**src/rtl/menu_nav_pkg.sv**
```systemverilog
// Shared constants for the menu navigator: FSM state encodings and the
// width of the key auto-repeat counters.
package menu_nav_pkg;
  localparam int CNT_W = 16;

  localparam logic [1:0] ST_IDLE    = 2'd0;
  localparam logic [1:0] ST_WELCOME = 2'd1;
  localparam logic [1:0] ST_MENU    = 2'd2;
  localparam logic [1:0] ST_ITEM    = 2'd3;
endpackage

```
**src/rtl/menu_key_repeat.sv**
```systemverilog
// Rising-edge detector plus held-key auto-repeat: one step on the press,
// one after REPEAT_DLY held cycles, then one every REPEAT_RATE cycles.
module menu_key_repeat
  import menu_nav_pkg::*;
#(
  parameter logic [CNT_W-1:0] REPEAT_DLY  = 16'd50000,
  parameter logic [CNT_W-1:0] REPEAT_RATE = 16'd10000
) (
  input  logic clk,
  input  logic reset,
  input  logic key_i,
  input  logic rep_en_i,
  output logic step_o
);
  logic             key_q;
  logic             rep_q, rep_d;
  logic [CNT_W-1:0] cnt_q, cnt_d;
  logic             tick;

  // cnt_q holds the number of cycles since the press (or since the last repeat)
  always_comb begin
    tick  = key_q & key_i & (rep_q ? (cnt_q == REPEAT_RATE) : (cnt_q == REPEAT_DLY));
    cnt_d = cnt_q;
    rep_d = rep_q;
    if (!key_i) begin
      cnt_d = '0;
      rep_d = 1'b0;
    end else if (!key_q) begin
      cnt_d = CNT_W'(1);
    end else if (tick) begin
      cnt_d = CNT_W'(1);
      rep_d = 1'b1;
    end else if (cnt_q != '1) begin
      cnt_d = cnt_q + 1'b1;
    end
  end

  always_ff @(posedge clk or negedge reset) begin
    if (!reset) begin
      key_q <= 1'b0;
      rep_q <= 1'b0;
      cnt_q <= '0;
    end else begin
      key_q <= key_i;
      rep_q <= rep_d;
      cnt_q <= cnt_d;
    end
  end

  assign step_o = (key_i & ~key_q) | (tick & rep_en_i);
endmodule

```
**src/rtl/menu_navigator.sv**
```systemverilog
// Menu navigation engine: walks the enabled entries of an N_ITEMS menu,
// opens entries, toggles per-entry option bits and auto-repeats up/down.
module menu_navigator
  import menu_nav_pkg::*;
#(
  parameter int               N_ITEMS     = 8,
  parameter int               IDX_W       = 3,
  parameter logic [N_ITEMS-1:0] OPT_INIT  = '0,
  parameter logic [CNT_W-1:0] REPEAT_DLY  = 16'd50000,
  parameter logic [CNT_W-1:0] REPEAT_RATE = 16'd10000,
  parameter bit               WRAP        = 1'b1
) (
  input  logic               clk,
  input  logic               reset,
  input  logic               up,
  input  logic               down,
  input  logic               left,
  input  logic               right,
  input  logic               enter,
  input  logic [N_ITEMS-1:0] item_enable,
  output logic [1:0]         current_state,
  output logic [IDX_W-1:0]   current_menu_item,
  output logic [N_ITEMS-1:0] options,
  output logic               opt_changed,
  output logic               item_select,
  output logic               no_items
);
  logic [1:0]         state_q, state_d;
  logic [IDX_W-1:0]   item_q, item_d;
  logic [N_ITEMS-1:0] opt_q, opt_d;
  logic               chg_q, chg_d, sel_q, sel_d;
  logic               left_q, right_q, enter_q;
  logic               ev_left, ev_right, ev_enter, up_step, dn_step;
  logic               rep_en;

  assign ev_left  = left  & ~left_q;
  assign ev_right = right & ~right_q;
  assign ev_enter = enter & ~enter_q;
  assign rep_en   = (state_q == ST_MENU);
  assign no_items = ~|item_enable;

  menu_key_repeat #(.REPEAT_DLY(REPEAT_DLY), .REPEAT_RATE(REPEAT_RATE)) u_rep_up (
    .clk(clk), .reset(reset), .key_i(up), .rep_en_i(rep_en), .step_o(up_step));
  menu_key_repeat #(.REPEAT_DLY(REPEAT_DLY), .REPEAT_RATE(REPEAT_RATE)) u_rep_dn (
    .clk(clk), .reset(reset), .key_i(down), .rep_en_i(rep_en), .step_o(dn_step));

  // Nearest enabled entry in each direction, both wrapping and saturating.
  // Loops run from the far end inward so the closest hit is the last written.
  logic [IDX_W-1:0] nxt_wrap, prv_wrap, nxt_sat, prv_sat, first_en;
  logic             nxt_wrap_ok, prv_wrap_ok, nxt_sat_ok, prv_sat_ok;
  always_comb begin
    logic [IDX_W-1:0] fi, bi;
    fi = '0; bi = '0;
    nxt_wrap = item_q; prv_wrap = item_q; nxt_sat = item_q; prv_sat = item_q;
    nxt_wrap_ok = 1'b0; prv_wrap_ok = 1'b0; nxt_sat_ok = 1'b0; prv_sat_ok = 1'b0;
    first_en = '0;
    for (int off = N_ITEMS - 1; off >= 1; off--) begin
      fi = IDX_W'((int'(item_q) + off) % N_ITEMS);
      bi = IDX_W'((int'(item_q) + N_ITEMS - off) % N_ITEMS);
      if (item_enable[fi]) begin
        nxt_wrap = fi; nxt_wrap_ok = 1'b1;
        if (int'(item_q) + off < N_ITEMS) begin nxt_sat = fi; nxt_sat_ok = 1'b1; end
      end
      if (item_enable[bi]) begin
        prv_wrap = bi; prv_wrap_ok = 1'b1;
        if (int'(item_q) >= off) begin prv_sat = bi; prv_sat_ok = 1'b1; end
      end
    end
    for (int i = N_ITEMS - 1; i >= 0; i--)
      if (item_enable[i]) first_en = IDX_W'(i);
  end

  always_comb begin
    state_d = state_q;
    item_d  = item_q;
    opt_d   = opt_q;
    sel_d   = 1'b0;
    chg_d   = 1'b0;
    // Highlighted entry vanished: fall back to the menu and move upward, always wrapping
    if ((state_q == ST_MENU || state_q == ST_ITEM) && !item_enable[item_q] &&
        (!no_items || state_q == ST_ITEM)) begin
      state_d = ST_MENU;
      if (nxt_wrap_ok) item_d = nxt_wrap;
    end else if (ev_left) begin
      if (state_q == ST_MENU)      state_d = ST_WELCOME;
      else if (state_q == ST_ITEM) state_d = ST_MENU;
    end else if (ev_enter) begin
      case (state_q)
        ST_IDLE: state_d = ST_WELCOME;
        ST_MENU: if (!no_items) begin state_d = ST_ITEM; sel_d = 1'b1; end
        ST_ITEM: begin opt_d[item_q] = ~opt_q[item_q]; chg_d = 1'b1; end
        default: ;
      endcase
    end else if (up_step | dn_step) begin
      if (state_q == ST_MENU && (up_step ^ dn_step) && !no_items) begin
        if (dn_step) begin
          if (WRAP ? nxt_wrap_ok : nxt_sat_ok) item_d = WRAP ? nxt_wrap : nxt_sat;
        end else begin
          if (WRAP ? prv_wrap_ok : prv_sat_ok) item_d = WRAP ? prv_wrap : prv_sat;
        end
      end
    end else if (ev_right && state_q == ST_WELCOME) begin
      state_d = ST_MENU;
      item_d  = first_en;
    end
  end

  always_ff @(posedge clk or negedge reset) begin
    if (!reset) begin
      state_q <= ST_IDLE;
      item_q  <= '0;
      opt_q   <= OPT_INIT;
      chg_q   <= 1'b0;
      sel_q   <= 1'b0;
      left_q  <= 1'b0;
      right_q <= 1'b0;
      enter_q <= 1'b0;
    end else begin
      state_q <= state_d;
      item_q  <= item_d;
      opt_q   <= opt_d;
      chg_q   <= chg_d;
      sel_q   <= sel_d;
      left_q  <= left;
      right_q <= right;
      enter_q <= enter;
    end
  end

  assign current_state     = state_q;
  assign current_menu_item = item_q;
  assign options           = opt_q;
  assign opt_changed       = chg_q;
  assign item_select       = sel_q;
endmodule

```
**config.mk**
```make
export PLATFORM = ihp-sg13g2
export DESIGN_NAME = menu_navigator
export DESIGN_NICKNAME = d
export VERILOG_FILES = /design/src/rtl/menu_nav_pkg.sv /design/src/rtl/menu_key_repeat.sv /design/src/rtl/menu_navigator.sv
export SDC_FILE = /design/constraint.sdc
export NUM_CORES = 1
export LEC_CHECK = 0
export ABC_CLOCK_PERIOD_IN_PS = 2200
export BUFFER_PORTS_ARGS = -buffer_cell sg13g2_buf_1
export CORE_UTILIZATION = 25
export CTS_BUF_LIST = sg13g2_buf_8
export DETAILED_ROUTE_END_ITERATION = 8
export GPL_TIMING_DRIVEN = 1
export PLACE_DENSITY = 0.46
export REMOVE_ABC_BUFFERS = 1
export SLEW_MARGIN = 10
export SYNTH_ARGS = -nofsm -noshare
export SYNTH_HDL_FRONTEND = slang
export SYNTH_SLANG_ARGS = --single-unit
export TNS_END_PERCENT = 50
```
**constraint.sdc**
```tcl
create_clock -name clk -period 2.2 [get_ports clk]
set_input_delay 0.22 -clock clk [delete_from_list [all_inputs] [get_ports clk]]
set_output_delay 0.22 -clock clk [all_outputs]
set_load 0.01 [all_outputs]
```
**ihp-sg13g2_excerpts/config.mk**
```make
# Excerpt of ihp-sg13g2/config.mk
# The design's config.mk overrides what is set with ?=.
export DONT_USE_CELLS += \
sg13g2_lgcp_1 \
sg13g2_sighold \
sg13g2_slgcp_1 \
sg13g2_dfrbp_2
export IO_PLACER_V ?= Metal2
export IO_PLACER_H ?= Metal3
export MIN_ROUTING_LAYER    ?= Metal2
export MAX_ROUTING_LAYER    ?= Metal5
```
**ihp-sg13g2_excerpts/tech.lef**
```lef
# Excerpt of ihp-sg13g2/lef/sg13g2_tech.lef
LAYER Metal1
  TYPE ROUTING ;
  DIRECTION HORIZONTAL ;
  PITCH 0.42 ;
  WIDTH 0.16 ;
END Metal1
LAYER Metal2
  TYPE ROUTING ;
  DIRECTION VERTICAL ;
  PITCH 0.48 ;
  WIDTH 0.20 ;
END Metal2
LAYER Metal3
  TYPE ROUTING ;
  DIRECTION HORIZONTAL ;
  PITCH 0.42 ;
  WIDTH 0.20 ;
END Metal3
LAYER Metal4
  TYPE ROUTING ;
  DIRECTION VERTICAL ;
  PITCH 0.48 ;
  WIDTH 0.20 ;
END Metal4
LAYER Metal5
  TYPE ROUTING ;
  DIRECTION HORIZONTAL ;
  PITCH 0.42 ;
  WIDTH 0.20 ;
END Metal5
# Excerpt of ihp-sg13g2/lef/sg13g2_stdcell.lef
SITE CoreSite
  CLASS CORE ;
  SIZE 0.48 BY 3.78 ;
END CoreSite
```
**ihp-sg13g2_excerpts/setRC.tcl**
```tcl
# Excerpt of ihp-sg13g2/setRC.tcl
# Resistance in kohm and capacitance in pF, per um of wire. Final timing uses extracted values instead.
set_layer_rc -layer Metal2 -resistance 2.53519E-03 -capacitance 1.69121E-04
set_layer_rc -layer Metal3 -resistance 1.54329E-03 -capacitance 1.82832E-04
set_layer_rc -layer Metal4 -resistance 6.31424E-04 -capacitance 1.66454E-04
set_layer_rc -layer Metal5 -resistance 6.84051E-04 -capacitance 8.57431E-05
set_wire_rc -signal -resistance 2.07259E-03 -capacitance 1.73072E-04
set_wire_rc -clock -resistance 2.48603E-03 -capacitance 1.44812E-04
```
**ihp-sg13g2_excerpts/cells.lib**
```liberty
/* An excerpt, not the whole library; the values are those that the flow read. Cells: for some kinds
   of gate, the type with the most total area after synthesis of the first run. Some cells of the
   worst setup path after synthesis of the first run are included. Some of that path's arcs have
   their delay table, with only the index points near the path's slews and loads. Where several
   tables fit an arc's edges, the slowest sets its delay; tables that set no delay on this path are
   left out. Everything else is left out. */
/* ihp-sg13g2/lib/sg13g2_stdcell_typ_1p20V_25C.lib */
library (sg13g2_stdcell_typ_1p20V_25C) {
  delay_model : table_lookup;
  capacitive_load_unit (1,pf);
  leakage_power_unit : "1pW";
  time_unit : "1ns";
  voltage_unit : "1V";
  input_threshold_pct_fall : 50;
  input_threshold_pct_rise : 50;
  nom_temperature : 25;
  nom_voltage : 1.2;
  output_threshold_pct_fall : 50;
  output_threshold_pct_rise : 50;
  slew_lower_threshold_pct_fall : 20;
  slew_lower_threshold_pct_rise : 20;
  slew_upper_threshold_pct_fall : 80;
  slew_upper_threshold_pct_rise : 80;
  operating_conditions (sg13g2_stdcell_typ_1p20V_25C) {
    process : 1;
    temperature : 25;
    voltage : 1.2;
  }
  lu_table_template (TIMING_DELAY_7x7ds1) {
    variable_1 : input_net_transition;
    variable_2 : total_output_net_capacitance;
  }
  cell (sg13g2_and4_1) {
    area : 14.5152;
    pin (X) {
      direction : "output";
      function : "(A*B*C*D)";
      timing () {
        related_pin : "D";
        timing_sense : positive_unate;
        timing_type : combinational;
        cell_fall (TIMING_DELAY_7x7ds1) {
          index_1 ("0.0186, 0.0966");
          index_2 ("0.001, 0.0234");
          values ( \
            "0.0755129, 0.13527", \
            "0.115428, 0.175677" \
          );
        }
      }
    }
    pin (A) {
      direction : "input";
      capacitance : 0.00236977;
    }
    pin (B) {
      direction : "input";
      capacitance : 0.00249579;
    }
    pin (C) {
      direction : "input";
      capacitance : 0.00249119;
    }
    pin (D) {
      direction : "input";
      capacitance : 0.00249915;
    }
  }
  cell (sg13g2_buf_4) {
    area : 14.5152;
    pin (X) {
      direction : "output";
      function : "A";
      timing () {
        related_pin : "A";
        timing_sense : positive_unate;
        timing_type : combinational;
        cell_fall (TIMING_DELAY_7x7ds1) {
          index_1 ("0.0186, 0.0966, 0.174");
          index_2 ("0.001, 0.0936");
          values ( \
            "0.0624446, 0.126646", \
            "0.0998451, 0.165055", \
            "0.124525, 0.191821" \
          );
        }
      }
    }
    pin (A) {
      direction : "input";
      capacitance : 0.00370215;
    }
  }
  cell (sg13g2_dfrbpq_1) {
    area : 48.9888;
    cell_leakage_power : 510.516;
    pin (Q) {
      direction : "output";
      function : "IQ";
      timing () {
        related_pin : "CLK";
        timing_sense : non_unate;
        timing_type : rising_edge;
        cell_rise (TIMING_DELAY_7x7ds1) {
          index_1 ("0.0186, 0.0966");
          index_2 ("0.001, 0.0234");
          values ( \
            "0.156312, 0.221556", \
            "0.193883, 0.259702" \
          );
        }
      }
    }
    pin (CLK) {
      direction : "input";
      capacitance : 0.00276968;
    }
    pin (D) {
      direction : "input";
      capacitance : 0.00141962;
    }
    pin (RESET_B) {
      direction : "input";
      capacitance : 0.00508666;
    }
    ff (IQ,IQN) {
      clear : "RESET_B'";
      clocked_on : "CLK";
      next_state : "D";
    }
  }
  cell (sg13g2_mux2_1) {
    area : 18.144;
    cell_leakage_power : 246.339;
    pin (X) {
      direction : "output";
      function : "(!S*A0)+(S*A1)";
    }
    pin (A0) {
      direction : "input";
      capacitance : 0.00278055;
    }
    pin (A1) {
      direction : "input";
      capacitance : 0.00288461;
    }
    pin (S) {
      direction : "input";
      capacitance : 0.00505031;
    }
  }
  cell (sg13g2_nand4_1) {
    area : 10.8864;
    pin (Y) {
      direction : "output";
      function : "!(A*B*C*D)";
      timing () {
        related_pin : "D";
        timing_sense : negative_unate;
        timing_type : combinational;
        cell_fall (TIMING_DELAY_7x7ds1) {
          index_1 ("0.174, 0.3294");
          index_2 ("0.001, 0.0234, 0.039");
          values ( \
            "0.1265, 0.313436, 0.436884", \
            "0.15249, 0.354015, 0.480567" \
          );
        }
      }
    }
    pin (A) {
      direction : "input";
      capacitance : 0.00287103;
    }
    pin (B) {
      direction : "input";
      capacitance : 0.00301034;
    }
    pin (C) {
      direction : "input";
      capacitance : 0.00302907;
    }
    pin (D) {
      direction : "input";
      capacitance : 0.00299934;
    }
  }
  cell (sg13g2_nor2_1) {
    area : 7.2576;
    cell_leakage_power : 82.9235;
    pin (Y) {
      direction : "output";
      function : "!(A+B)";
    }
    pin (A) {
      direction : "input";
      capacitance : 0.00304068;
    }
    pin (B) {
      direction : "input";
      capacitance : 0.00291906;
    }
  }
  cell (sg13g2_nor4_2) {
    area : 21.7728;
    pin (Y) {
      direction : "output";
      function : "!(A+B+C+D)";
      timing () {
        related_pin : "C";
        timing_sense : negative_unate;
        timing_type : combinational;
        cell_rise (TIMING_DELAY_7x7ds1) {
          index_1 ("0.174, 0.3294, 0.6408");
          index_2 ("0.001, 0.0468, 0.078");
          values ( \
            "0.13108, 0.416917, 0.602156", \
            "0.153907, 0.466131, 0.653109", \
            "0.184139, 0.555214, 0.753106" \
          );
        }
      }
    }
    pin (A) {
      direction : "input";
      capacitance : 0.00575888;
    }
    pin (B) {
      direction : "input";
      capacitance : 0.00571716;
    }
    pin (C) {
      direction : "input";
      capacitance : 0.00567206;
    }
    pin (D) {
      direction : "input";
      capacitance : 0.00553397;
    }
  }
  cell (sg13g2_o21ai_1) {
    area : 9.072;
    cell_leakage_power : 126.64;
    pin (Y) {
      direction : "output";
      function : "!((A1+A2)*B1)";
    }
    pin (A1) {
      direction : "input";
      capacitance : 0.00337155;
    }
    pin (A2) {
      direction : "input";
      capacitance : 0.0033406;
    }
    pin (B1) {
      direction : "input";
      capacitance : 0.00320963;
    }
  }
  cell (sg13g2_or2_1) {
    area : 9.072;
    pin (X) {
      direction : "output";
      function : "(A+B)";
      timing () {
        related_pin : "B";
        timing_sense : positive_unate;
        timing_type : combinational;
        cell_fall (TIMING_DELAY_7x7ds1) {
          index_1 ("0.0186, 0.0966");
          index_2 ("0.001, 0.0234, 0.039");
          values ( \
            "0.0860163, 0.150795, 0.186651", \
            "0.117977, 0.183621, 0.219802" \
          );
        }
      }
    }
    pin (A) {
      direction : "input";
      capacitance : 0.00246875;
    }
    pin (B) {
      direction : "input";
      capacitance : 0.00229712;
    }
  }
  cell (sg13g2_xnor2_1) {
    area : 14.5152;
    pin (Y) {
      direction : "output";
      function : "!(A^B)";
      timing () {
        related_pin : "B";
        timing_sense : positive_unate;
        timing_type : combinational;
        when : "A";
        cell_fall (TIMING_DELAY_7x7ds1) {
          index_1 ("0.0186, 0.0966");
          index_2 ("0.001, 0.0234");
          values ( \
            "0.0719399, 0.16319", \
            "0.103958, 0.197621" \
          );
        }
      }
    }
    pin (A) {
      direction : "input";
      capacitance : 0.00562179;
    }
    pin (B) {
      direction : "input";
      capacitance : 0.00508831;
    }
  }
}
```
The excerpt's cells in the synthesized netlist of the first run:

Cells by type
* dfrbpq_1: count 54, area of all instances 2645.4 µm²
* mux2_1: count 29, area of all instances 526.2 µm²
* nor2_1: count 62, area of all instances 450.0 µm²
* o21ai_1: count 46, area of all instances 417.3 µm²
* xnor2_1: count 11, area of all instances 159.7 µm²
* nand4_1: count 8, area of all instances 87.1 µm²
* or2_1: count 9, area of all instances 81.6 µm²
* and4_1: count 5, area of all instances 72.6 µm²
* buf_4: count 5, area of all instances 72.6 µm²
* nor4_2: count 1, area of all instances 21.8 µm²
* other types (23): count 279, area of all instances 2942.7 µm²
* total: count 509, area of all instances 7476.9 µm²

Worst setup path after synthesis of the first run, arc by arc:

Ideal clock, no wire load.

* kind: register to register
* clock arrival at the launching flip-flop: 0.0000 ns

Arcs
* dfrbpq_1: arc CLK->Q, transitions rise->rise, input slew 0.0000 ns, fanout 1, load 0.0087 pF, arc delay 0.1698 ns
* buf_8: arc A->X, transitions rise->rise, input slew 0.0467 ns, fanout 6, load 0.0198 pF, arc delay 0.0769 ns
* and4_1: arc C->X, transitions rise->rise, input slew 0.0247 ns, fanout 1, load 0.0039 pF, arc delay 0.1485 ns
* buf_4: arc A->X, transitions rise->rise, input slew 0.0426 ns, fanout 5, load 0.0146 pF, arc delay 0.0949 ns
* nand4_1: arc C->Y, transitions rise->fall, input slew 0.0330 ns, fanout 4, load 0.0146 pF, arc delay 0.1924 ns
* nor4_2: arc C->Y, transitions fall->rise, input slew 0.1960 ns, fanout 5, load 0.0147 pF, arc delay 0.2210 ns
* nand4_1: arc D->Y, transitions rise->fall, input slew 0.1977 ns, fanout 1, load 0.0036 pF, arc delay 0.1520 ns
* buf_4: arc A->X, transitions fall->fall, input slew 0.0875 ns, fanout 7, load 0.0188 pF, arc delay 0.1080 ns
* or2_1: arc B->X, transitions fall->fall, input slew 0.0315 ns, fanout 1, load 0.0036 pF, arc delay 0.0987 ns
* buf_4: arc A->X, transitions fall->fall, input slew 0.0298 ns, fanout 5, load 0.0141 pF, arc delay 0.0769 ns
* and4_1: arc D->X, transitions fall->fall, input slew 0.0263 ns, fanout 1, load 0.0051 pF, arc delay 0.0903 ns
* xnor2_1: arc B->Y, transitions fall->fall, input slew 0.0304 ns, fanout 1, load 0.0055 pF, arc delay 0.0950 ns
* nor2_2: arc B->Y, transitions fall->rise, input slew 0.0554 ns, fanout 1, load 0.0014 pF, arc delay 0.0421 ns

* data arrival time: 1.5665 ns
* required time: 2.0777 ns
* setup slack: 0.5112 ns

==> results of run 1 <==
kinds of logic (layout without fill, tap and decap cells):
kind of cell           Yosys count  count (layout)  synth area share
XOR/XNOR                        24              24           0.04659
AND/OR/NAND/NOR                227             227            0.2706
AO/OA/AOI/OAI                   95              95            0.1291
buffers and inverters           68             115           0.06843
multiplexers                    41              41            0.1315
flip-flops                      54              54            0.3538
per-layer routing:
| layer | routed length, um | vias up | GRT usage |
|---|---|---|---|
| Metal3 | 6712 | 68 | 0.07707 |
| Metal4 | 399 | 0 | 0.0008198 |
| Metal5 | 0 | - | 0 |
| Metal2 | 7875 | 1737 | 0.1130 |
| Metal1 | - | 1925 | - |
final timing paths:
check	start	slack, ns	cells past startpoint	to
worst min register to register	u_rep_up.cnt_q[15]$_DFFE_PN0P_	0.33	2	u_rep_up.cnt_q[15]$_DFFE_PN0P_
max in group asynchronous	reset	1.30	3	enter_q$_DFF_PN0_
worst max-delay path	current_menu_item[1]$_DFFE_PN0P_	0.26	12	current_menu_item[2]$_DFFE_PN0P_
min in group asynchronous	reset	0.33	1	u_rep_up.cnt_q[11]$_DFFE_PN0P_
worst max register to register	current_menu_item[1]$_DFFE_PN0P_	0.26	12	current_menu_item[2]$_DFFE_PN0P_
worst min-delay path	right	0.13	1	right_q$_DFF_PN0_
worst max-delay path, cell delays in order (launching register included):
cell and delay (ns):
sg13g2_dfrbpq_1 0.25, sg13g2_buf_1 0.18, sg13g2_buf_1 0.19, sg13g2_buf_1 0.15, sg13g2_buf_1 0.19, sg13g2_nand2_1 0.20, sg13g2_a21oi_1 0.12, sg13g2_and2_1 0.10
sg13g2_o21ai_1 0.06, sg13g2_a21oi_1 0.08, sg13g2_o21ai_1 0.10, sg13g2_a221oi_1 0.14, sg13g2_a21oi_1 0.05
synth_stat cells:
cell             instances  share of area
sg13g2_or2_1             9          0.011
sg13g2_o21ai_1          46          0.056
sg13g2_nor2b_1          16          0.019
sg13g2_a21oi_1          23          0.028
sg13g2_nand2b_1         11          0.013
sg13g2_a221oi_1         12          0.023
sg13g2_and3_1            5         0.0085
sg13g2_xor2_1           13          0.025
sg13g2_nand2_1          35          0.034
sg13g2_buf_8             1         0.0032
sg13g2_nor4_2            1         0.0029
sg13g2_dfrbpq_1         54           0.35
sg13g2_nor4_1           10          0.015
sg13g2_mux4_1           12          0.061
sg13g2_nand3b_1          3         0.0051
sg13g2_or4_1             4         0.0078
sg13g2_buf_1            29          0.028
sg13g2_nand4_1           8          0.012
sg13g2_inv_1            26          0.019
sg13g2_a22oi_1           7          0.010
sg13g2_xnor2_1          11          0.021
sg13g2_or3_1             2         0.0034
sg13g2_mux2_1           29          0.070
sg13g2_nor2_1           62          0.060
sg13g2_and4_1            5         0.0097
sg13g2_a21o_1            7          0.012
sg13g2_nor3_2            1         0.0022
sg13g2_and2_1           19          0.023
sg13g2_nor3_1           14          0.017
sg13g2_nor2_2            1         0.0015
sg13g2_nand3_1          21          0.025
sg13g2_buf_4             5         0.0097
sg13g2_buf_2             7         0.0085
final cells by class:
cell class	instances	area [um2]	share of cell area
clock buffer	9	212.3	0.02687
clock inverter	2	10.89	0.001378
inverter	26	141.5	0.01791
multi-input combinational	387	4320	0.5467
sequential	54	2645	0.3348
timing repair buffer	78	571.5	0.07233
power by group:
group | switching, mW | internal (mW)
logic | 0.973 | 0.814
clock network | 0.245 | 0.304
registers | 0.0714 | 1.47
stage by stage:
stage,total power [mW],util,instance area [um2],hold slack (ns)
after global routing,4.128,0.2696,7902,0.1138
final,3.883,0.2696,7902,0.1335
after global placement,3.334,0.2620,7679,0.3130
after detailed placement,3.345,0.2620,7679,0.3161
after CTS,3.898,0.2696,7902,0.1216
after floorplan,2.867,-,7107,0.2522
state kept, by name (all words and copies together) (netlist names), 2 cells and up:
signal,cells
current_menu_item,3
current_state,2
options,8
u_rep_dn.cnt_q,16
u_rep_up.cnt_q,16
==> results.yml, run 1 <==
status:
  result_of_the_run: "finished, final reports clean"
layout:
  num-fill-cells: 2012
  final_common_cell: "sg13g2_buf_1"
  share_of_cells_above_drive_strength_1: 0.02698
  syn_to_final_growth_pct: 5.678
  finalNonFillerCells: 556
  layout_common_cells: "sg13g2_buf_1 (75), sg13g2_nor2_1 (62), sg13g2_dfrbpq_1 (54)"
  nets: 571
  diodes: 0
timing:
  timing.final.hold_violations: 0
  fin_setup_tns_ns: 0
  final_cycle_share: 0.8829
  fanout_violations: 0
  worst-slew-pin-transition_ns: 0.3698
  rsz_0062_raised_after_global_routing: "no"
  timing.final.crit_period_ns: 1.942
  timing.final.max_slew_violations: 0
  achievable-frequency_ghz: 0.5149
  finalClockSkew_ns: 0.003171
  postLayoutSetupSlackWorst_ns: 0.2577
  setup_viol: 0
  relSlewSlack: 0.8525
clocking:
  ctsLongestPathBuffers: 2
  worstSkewPairLatency_ns: 0.18
  cts_repair_resize_count: 0
  ctsHtreeMaxLevel: 3
  cts_buffers: 9
  cts_hold_buffers: 0
  cts.sink_count: 54
  cts-root-buf: "sg13g2_buf_8"
  post-cts-setup-buffer-count: 0
  tritoncts: "built"
  worst_setup_hold_path_clk_slew_ns: 0.03
yosys:
  synthesis.area_um2: 7477
  postSynthCellCount: 509
  postSynthAreaPerCell_um2: 14.69
  yosys_warnings: 1
  yosysSeqAreaShare: 0.3538
  synth.ff_latch_count: 54
  yosys.cell_types.count: 33
placement:
  port_buffers: 30
  place.gp.congestion: 0.4987
  placed_cells_incl_taps: 545
  dp_hpwl_um: 11780
  dpl_worst_slack_ns: 0.2416
global_routing:
  grt_first_pass_wirelength_um: 23880
  via_count_of_the_first_global_routing_pass: 3795
  gr-usage-all-layers: 0.04686
  global_route_total_overflow: 0
  grt_max_degree: 9
  antenna_found_initial: 0
pwr:
  total_leakage_power_nw: 1364
  power.density_nw_per_um2: 491.4
  irDropWorstVdd_mv: 11.84
die:
  width_of_the_die_um: 207.9
  floorplan.die.height_um: 207.9
  rows: 45
  design.die.area_um2: 43240
  initial_core_util: 0.2551
  floorplan.tapcells: 0
  core_box_area_um2: 29310
  floorplan.io_pins: 31
drt:
  number_of_vias_in_the_routed_layout: 3730
  route.detailed.drc: 0
  drt-initial-drc-count: 165
  ant_nets: 0
  detail_route.vias_per_cell: 6.709
  drt_pre_antenna_iters: 4
  routedWlPerCell_um: 26.95
  wirelength_um: 14990
worst_setup_path:
  worst-setup-path-type: "flop to flop"
  maximum_net_fanout_on_the_critical_path: 7
  worstPathRequired_ns: 2.25
  worst_ep_arrival_time_ns: 2.00
  startpoint_type: "flop"
  crit_path_end_kind: "flop"
flow_run:
  timing.max_cap.violations: 0
min_path:
  hp-class: "primary input to flop"
(Power assumes the default switching activity.)
==> run 2: changes to the inputs <==
--- a/config.mk
+++ b/config.mk
@@ -16,5 +16,6 @@
 export SLEW_MARGIN = 10
 export SYNTH_ARGS = -nofsm -noshare
 export SYNTH_HDL_FRONTEND = slang
+export SYNTH_HIERARCHICAL = 1
 export SYNTH_SLANG_ARGS = --single-unit
 export TNS_END_PERCENT = 50
==> results.yml, run 2 <==
status:
  result_of_the_run: "finished, final reports clean"
drt:
  routedWlPerCell_um: 28.46
  detail_route.vias_per_cell: 6.858
  drt-initial-drc-count: 221
  drt_pre_antenna_iters: 4
  route.detailed.drc: 0
  ant_nets: 0
  number_of_vias_in_the_routed_layout: 3813
  wirelength_um: 15820
layout:
  syn_to_final_growth_pct: 5.990
  share_of_cells_above_drive_strength_1: 0.05216
  layout_common_cells: "sg13g2_buf_1 (65), sg13g2_dfrbpq_1 (54), sg13g2_nor2_1 (47)"
  diodes: 0
  nets: 571
  final_common_cell: "sg13g2_buf_1"
global_routing:
  grt_first_pass_wirelength_um: 24970
  antenna_found_initial: 0
  via_count_of_the_first_global_routing_pass: 3870
  gr-usage-all-layers: 0.05003
  global_route_total_overflow: 0
  grt_max_degree: 9
yosys:
  synthesis.area_um2: 7452
  postSynthCellCount: 494
  netlist_top_cells_count: "sg13g2_dfrbpq_1 (54), sg13g2_nor2_1 (47), sg13g2_nand2_1 (45)"
  synth.most_common_cell: "sg13g2_dfrbpq_1"
  cell_type_with_the_largest_total_area_after_synthesis: "sg13g2_dfrbpq_1"
  yosys.cell_types.count: 39
  synth_top_flop_cell: "sg13g2_dfrbpq_1"
  yosys_warnings: 5
  synth.ff_latch_count: 54
  synth_top_cells_by_area: "sg13g2_dfrbpq_1 (36%), sg13g2_mux4_1 (6.6%), sg13g2_mux2_1 (5.4%), sg13g2_a21oi_1 (5.0%), sg13g2_o21ai_1 (4.7%)"
  postSynthAreaPerCell_um2: 15.08
  synth_top_cell_area_share: 0.3550
  yosysSeqAreaShare: 0.3550
die:
  design.die.area_um2: 43120
  rows: 45
  width_of_the_die_um: 207.6
  initial_core_util: 0.2542
  floorplan.die.height_um: 207.6
  floorplan.tapcells: 0
  floorplan.io_pins: 31
  core_box_area_um2: 29310
worst_setup_path:
  worst_ep_arrival_time_ns: 1.96
  worstPathRequired_ns: 2.25
  startpoint_type: "flop"
  cpMostUsedCell: "sg13g2_a22oi_1"
  timing.reg2reg.worst_path_depth: 11
  slowest_delay_ns: 0.26
  crit_path_end_kind: "flop"
  critical-path-slowest-cell: "sg13g2_a21oi_1"
  slack_of_the_worst_reg_to_reg_path_ns: 0.29
  worst-setup-path-type: "flop to flop"
  maximum_net_fanout_on_the_critical_path: 6
  cp_cell_sequence: "inv_1 -> nor4_1 -> and4_1 -> nand3_1 -> a21oi_1 -> nand2b_1 -> nor3_1 -> nand2_1 -> a22oi_1 -> o21ai_1 -> a22oi_1"
  worst_r2r_startpoint: "u_rep_up/cnt_q[4]$_DFFE_PN0P_"
  rr_endpoint: "current_menu_item[0]$_DFFE_PN0P_"
timing:
  timing.final.max_slew_violations: 0
  fanout_violations: 0
  timing.final.hold_violations: 0
  achievable-frequency_ghz: 0.5231
  worst-slew-pin-transition_ns: 0.3682
  final.hold.worst_slack_ns: 0.1434
  finalClockSkew_ns: 0.002657
  rsz_0062_raised_after_global_routing: "no"
  fin_setup_tns_ns: 0
  setup_viol: 0
  relSlewSlack: 0.8531
  final_cycle_share: 0.8689
  timing.final.crit_period_ns: 1.912
pwr:
  power.density_nw_per_um2: 490.9
  total_leakage_power_nw: 1359
  power.total_mw: 3.877
  irDropWorstVdd_mv: 6.927
clocking:
  cts.sink_count: 54
  tritoncts: "built"
  cts_buffers: 9
  ctsHtreeMaxLevel: 3
  ctsLongestPathBuffers: 2
  worst_setup_hold_path_clk_slew_ns: 0.03
  cts-root-buf: "sg13g2_buf_8"
  post-cts-setup-buffer-count: 0
  cts_repair_resize_count: 0
  cts_hold_buffers: 0
  worstSkewPairLatency_ns: 0.18
min_path:
  timing.hold.worst_endpoint: "left_q$_DFF_PN0_"
  worstHoldPathCells: 1
  hp-class: "primary input to flop"
  worst_hold_startpoint: "left"
placement:
  place.gp.congestion: 0.4890
  port_buffers: 30
  dp_hpwl_um: 12690
flow_run:
  timing.max_cap.violations: 0
run 2: cell type report:
cell class              count  area (um2)
repair buffers             71       526.2
inverters                  31       170.6
clock inverters             2       10.89
fillers                  2026       21410
multi-input cells         389        4333
flip-flops and latches     54        2645
clock buffers               9       212.3
run 2: worst max-delay path by stage:
stage,from,to,slack [ns],cells past startpoint
2_1_floorplan,current_menu_item[1]$_DFFE_PN0P_,current_menu_item[1]$_DFFE_PN0P_,0.26,8
6_report,u_rep_up/cnt_q[4]$_DFFE_PN0P_,current_menu_item[0]$_DFFE_PN0P_,0.29,11
4_1_cts,current_menu_item[0]$_DFFE_PN0P_,current_menu_item[2]$_DFFE_PN0P_,0.29,10
3_5_place_dp,current_menu_item[0]$_DFFE_PN0P_,current_menu_item[2]$_DFFE_PN0P_,0.29,10
5_1_grt,u_rep_up/cnt_q[4]$_DFFE_PN0P_,current_menu_item[0]$_DFFE_PN0P_,0.07,11
3_3_place_gp,current_menu_item[0]$_DFFE_PN0P_,current_menu_item[2]$_DFFE_PN0P_,0.29,10
run 2: logic make-up (layout without fill, tap and decap cells):
group	after synthesis	count (layout)	synth area share
buf+inv	51	113	0.06355
compound gates	107	107	0.1436
simple gates	225	225	0.2742
mux	36	36	0.1227
flops	54	54	0.3550
xor+xnor	21	21	0.04091
run 2: stage by stage:
stage                     instances  setup slack, ns  instance area [um2]  utilization
final                           556           0.2885                 7898       0.2695
after global routing            556          0.06675                 7898       0.2695
after CTS                       556           0.2912                 7898       0.2695
after detailed placement        545           0.2940                 7675       0.2618
after global placement          545           0.2860                 7675       0.2618
after floorplan                 474           0.2573                 7149            -
run 2: critical path, delay by kind of cell, from the launching register on:
kind / cells / cell delay (ns)
buffers and inverters: 1 / 0.08
AO/OA/AOI/OAI: 4 / 0.54
AND/OR/NAND/NOR: 6 / 0.99
flip-flops: 1 / 0.18
run 2: metal layers:
layer,vias up,part of all wire,wire [um],GRT usage
Metal5,-,0.00051,8,0
Metal4,3,0.041,647,0
Metal3,91,0.44,6927,0.07659
Metal2,1770,0.52,8240,0.1289
Metal1,1949,-,-,-
run 2: report_power, final:
group / total [mW] / switching, mW / internal (mW)
sequential: 1.55 / 0.0826 / 1.46
combinational: 1.79 / 0.997 / 0.792
clock: 0.541 / 0.236 / 0.304
==> run 3: changes to the inputs <==
--- a/config.mk
+++ b/config.mk
@@ -12,7 +12,6 @@
 export DETAILED_ROUTE_END_ITERATION = 8
 export GPL_TIMING_DRIVEN = 1
 export PLACE_DENSITY = 0.46
-export REMOVE_ABC_BUFFERS = 1
 export SLEW_MARGIN = 10
 export SYNTH_ARGS = -nofsm -noshare
 export SYNTH_HDL_FRONTEND = slang
==> results.yml, run 3 (synthesis results as in run 2) <==
die:
  design.die.area_um2: 43120
  floorplan.io_pins: 31
  width_of_the_die_um: 207.6
  initial_core_util: 0.2542
  floorplan.tapcells: 0
  rows: 45
  core_box_area_um2: 29310
  floorplan.die.height_um: 207.6
placement:
  place.gp.congestion: 0.4762
  dp_hpwl_um: 12480
  dpl_worst_slack_ns: 0.3008
  port_buffers: 30
drt:
  route.detailed.drc: 0
  routedWlPerCell_um: 28.25
  ant_nets: 0
  wirelength_um: 15680
  number_of_vias_in_the_routed_layout: 3755
  detail_route.vias_per_cell: 6.766
  drt-initial-drc-count: 148
  drt_pre_antenna_iters: 4
worst_setup_path:
  critical_path.top_delay_family: "compound AO/OA/AOI/OAI gates"
  worst_ep_arrival_time_ns: 1.96
  worstPathRequired_ns: 2.25
  critical-path-slowest-cell: "sg13g2_mux4_1"
  crit_path_end_kind: "flop"
  startpoint_type: "flop"
  worst-setup-path-type: "flop to flop"
  slowest_delay_ns: 0.27
  cp_cell_sequence: "buf_2 -> buf_1 -> inv_2 -> mux4_1 -> o21ai_1 -> a21oi_1 -> o21ai_1 -> a221oi_1 -> a221oi_1 -> a21oi_1"
  critPathBufInv: 3
  maximum_net_fanout_on_the_critical_path: 8
timing:
  timing.final.crit_period_ns: 1.907
  finalClockSkew_ns: 0.004049
  rsz_0062_raised_after_global_routing: "no"
  timing.final.hold_violations: 0
  postLayoutSetupSlackWorst_ns: 0.2932
  final_cycle_share: 0.8667
  fin_setup_tns_ns: 0
  setup_viol: 0
  worst-slew-pin-transition_ns: 0.3820
  relSlewSlack: 0.8477
  timing.final.max_slew_violations: 0
  fanout_violations: 0
  achievable-frequency_ghz: 0.5244
pwr:
  irDropWorstVdd_mv: 3.301
  power.density_nw_per_um2: 489.2
  power.total_mw: 3.858
  total_leakage_power_nw: 1360
global_routing:
  grt_max_degree: 9
  gr-usage-all-layers: 0.04889
  antenna_found_initial: 0
  global_route_total_overflow: 0
  via_count_of_the_first_global_routing_pass: 3819
  grt_first_pass_wirelength_um: 24310
clocking:
  worst_setup_hold_path_clk_slew_ns: 0.03
  cts_hold_buffers: 0
  cts-root-buf: "sg13g2_buf_8"
  tritoncts: "built"
  cts_buffers: 9
  ctsHtreeMaxLevel: 3
  post-cts-setup-buffer-count: 0
  cts_repair_resize_count: 0
  ctsLongestPathBuffers: 2
  worstSkewPairLatency_ns: 0.18
  cts.sink_count: 54
status:
  result_of_the_run: "finished, final reports clean"
layout:
  diodes: 0
  syn_to_final_growth_pct: 5.819
  nets: 570
  final_util: 0.2690
  num-fill-cells: 2030
  share_of_cells_above_drive_strength_1: 0.04685
  layout_common_cells: "sg13g2_buf_1 (67), sg13g2_dfrbpq_1 (54), sg13g2_nor2_1 (47)"
  final_common_cell: "sg13g2_buf_1"
min_path:
  hp-class: "primary input to flop"
yosys:
  net_count_of_the_mapped_netlist: 509
flow_run:
  timing.max_cap.violations: 0
==> run 3: worst paths after layout <==
| path | start | to | slack, ns | cells past startpoint |
|---|---|---|---|---|
| worst min register to register | u_rep_dn/rep_q$_DFFE_PN0P_ | u_rep_dn/rep_q$_DFFE_PN0P_ | 0.31 | 2 |
| min in group asynchronous | reset | left_q$_DFF_PN0_ | 0.40 | 1 |
| worst max-delay path | current_menu_item[1]$_DFFE_PN0P_ | current_menu_item[2]$_DFFE_PN0P_ | 0.29 | 10 |
| worst max register to register | current_menu_item[1]$_DFFE_PN0P_ | current_menu_item[2]$_DFFE_PN0P_ | 0.29 | 10 |
| worst min-delay path | right | right_q$_DFF_PN0_ | 0.13 | 1 |
| max in group asynchronous | reset | options[7]$_DFFE_PN0P_ | 1.26 | 3 |
==> run 3: worst reg2reg max path, stage delays in order (launching register included) <==
cell,delay [ns]
sg13g2_dfrbpq_1,0.25
sg13g2_buf_2,0.21
sg13g2_buf_1,0.21
sg13g2_inv_2,0.14
sg13g2_mux4_1,0.27
sg13g2_o21ai_1,0.10
sg13g2_a21oi_1,0.10
sg13g2_o21ai_1,0.07
sg13g2_a221oi_1,0.24
sg13g2_a221oi_1,0.09
sg13g2_a21oi_1,0.09
==> run 3: stage by stage <==
stage	cells	hold slack (ns)	instance area [um2]
floorplan	494	0.2522	7452
global placement	544	0.3015	7662
detailed placement	544	0.3016	7662
CTS	555	0.1174	7885
global route	555	0.1156	7885
finish	555	0.1322	7885
==> run 3: layer usage <==
metal   routed length, um  share of wire  up-vias  track usage
Metal1                  -              -     1955            -
Metal2               8752           0.56     1710       0.1259
Metal3               6514           0.42       88      0.07401
Metal4                406          0.026        2     0.001130
Metal5                  7        0.00045        -            0
==> run 3: report_power, final <==
group	internal, mW	switching, mW	total, mW
combinational	0.784	0.992	1.78
clock	0.304	0.242	0.547
sequential	1.46	0.0711	1.53
total	2.55	1.30	3.86
==> run 3: cell type report <==
| type | count | area (um2) | area share |
|---|---|---|---|
| inverter | 31 | 170.6 | 0.02163 |
| timing repair buffer | 70 | 513.5 | 0.06512 |
| clock inverter | 2 | 10.89 | 0.001381 |
| sequential | 54 | 2645 | 0.3355 |
| multi-input combinational | 389 | 4333 | 0.5495 |
| clock buffer | 9 | 212.3 | 0.02692 |
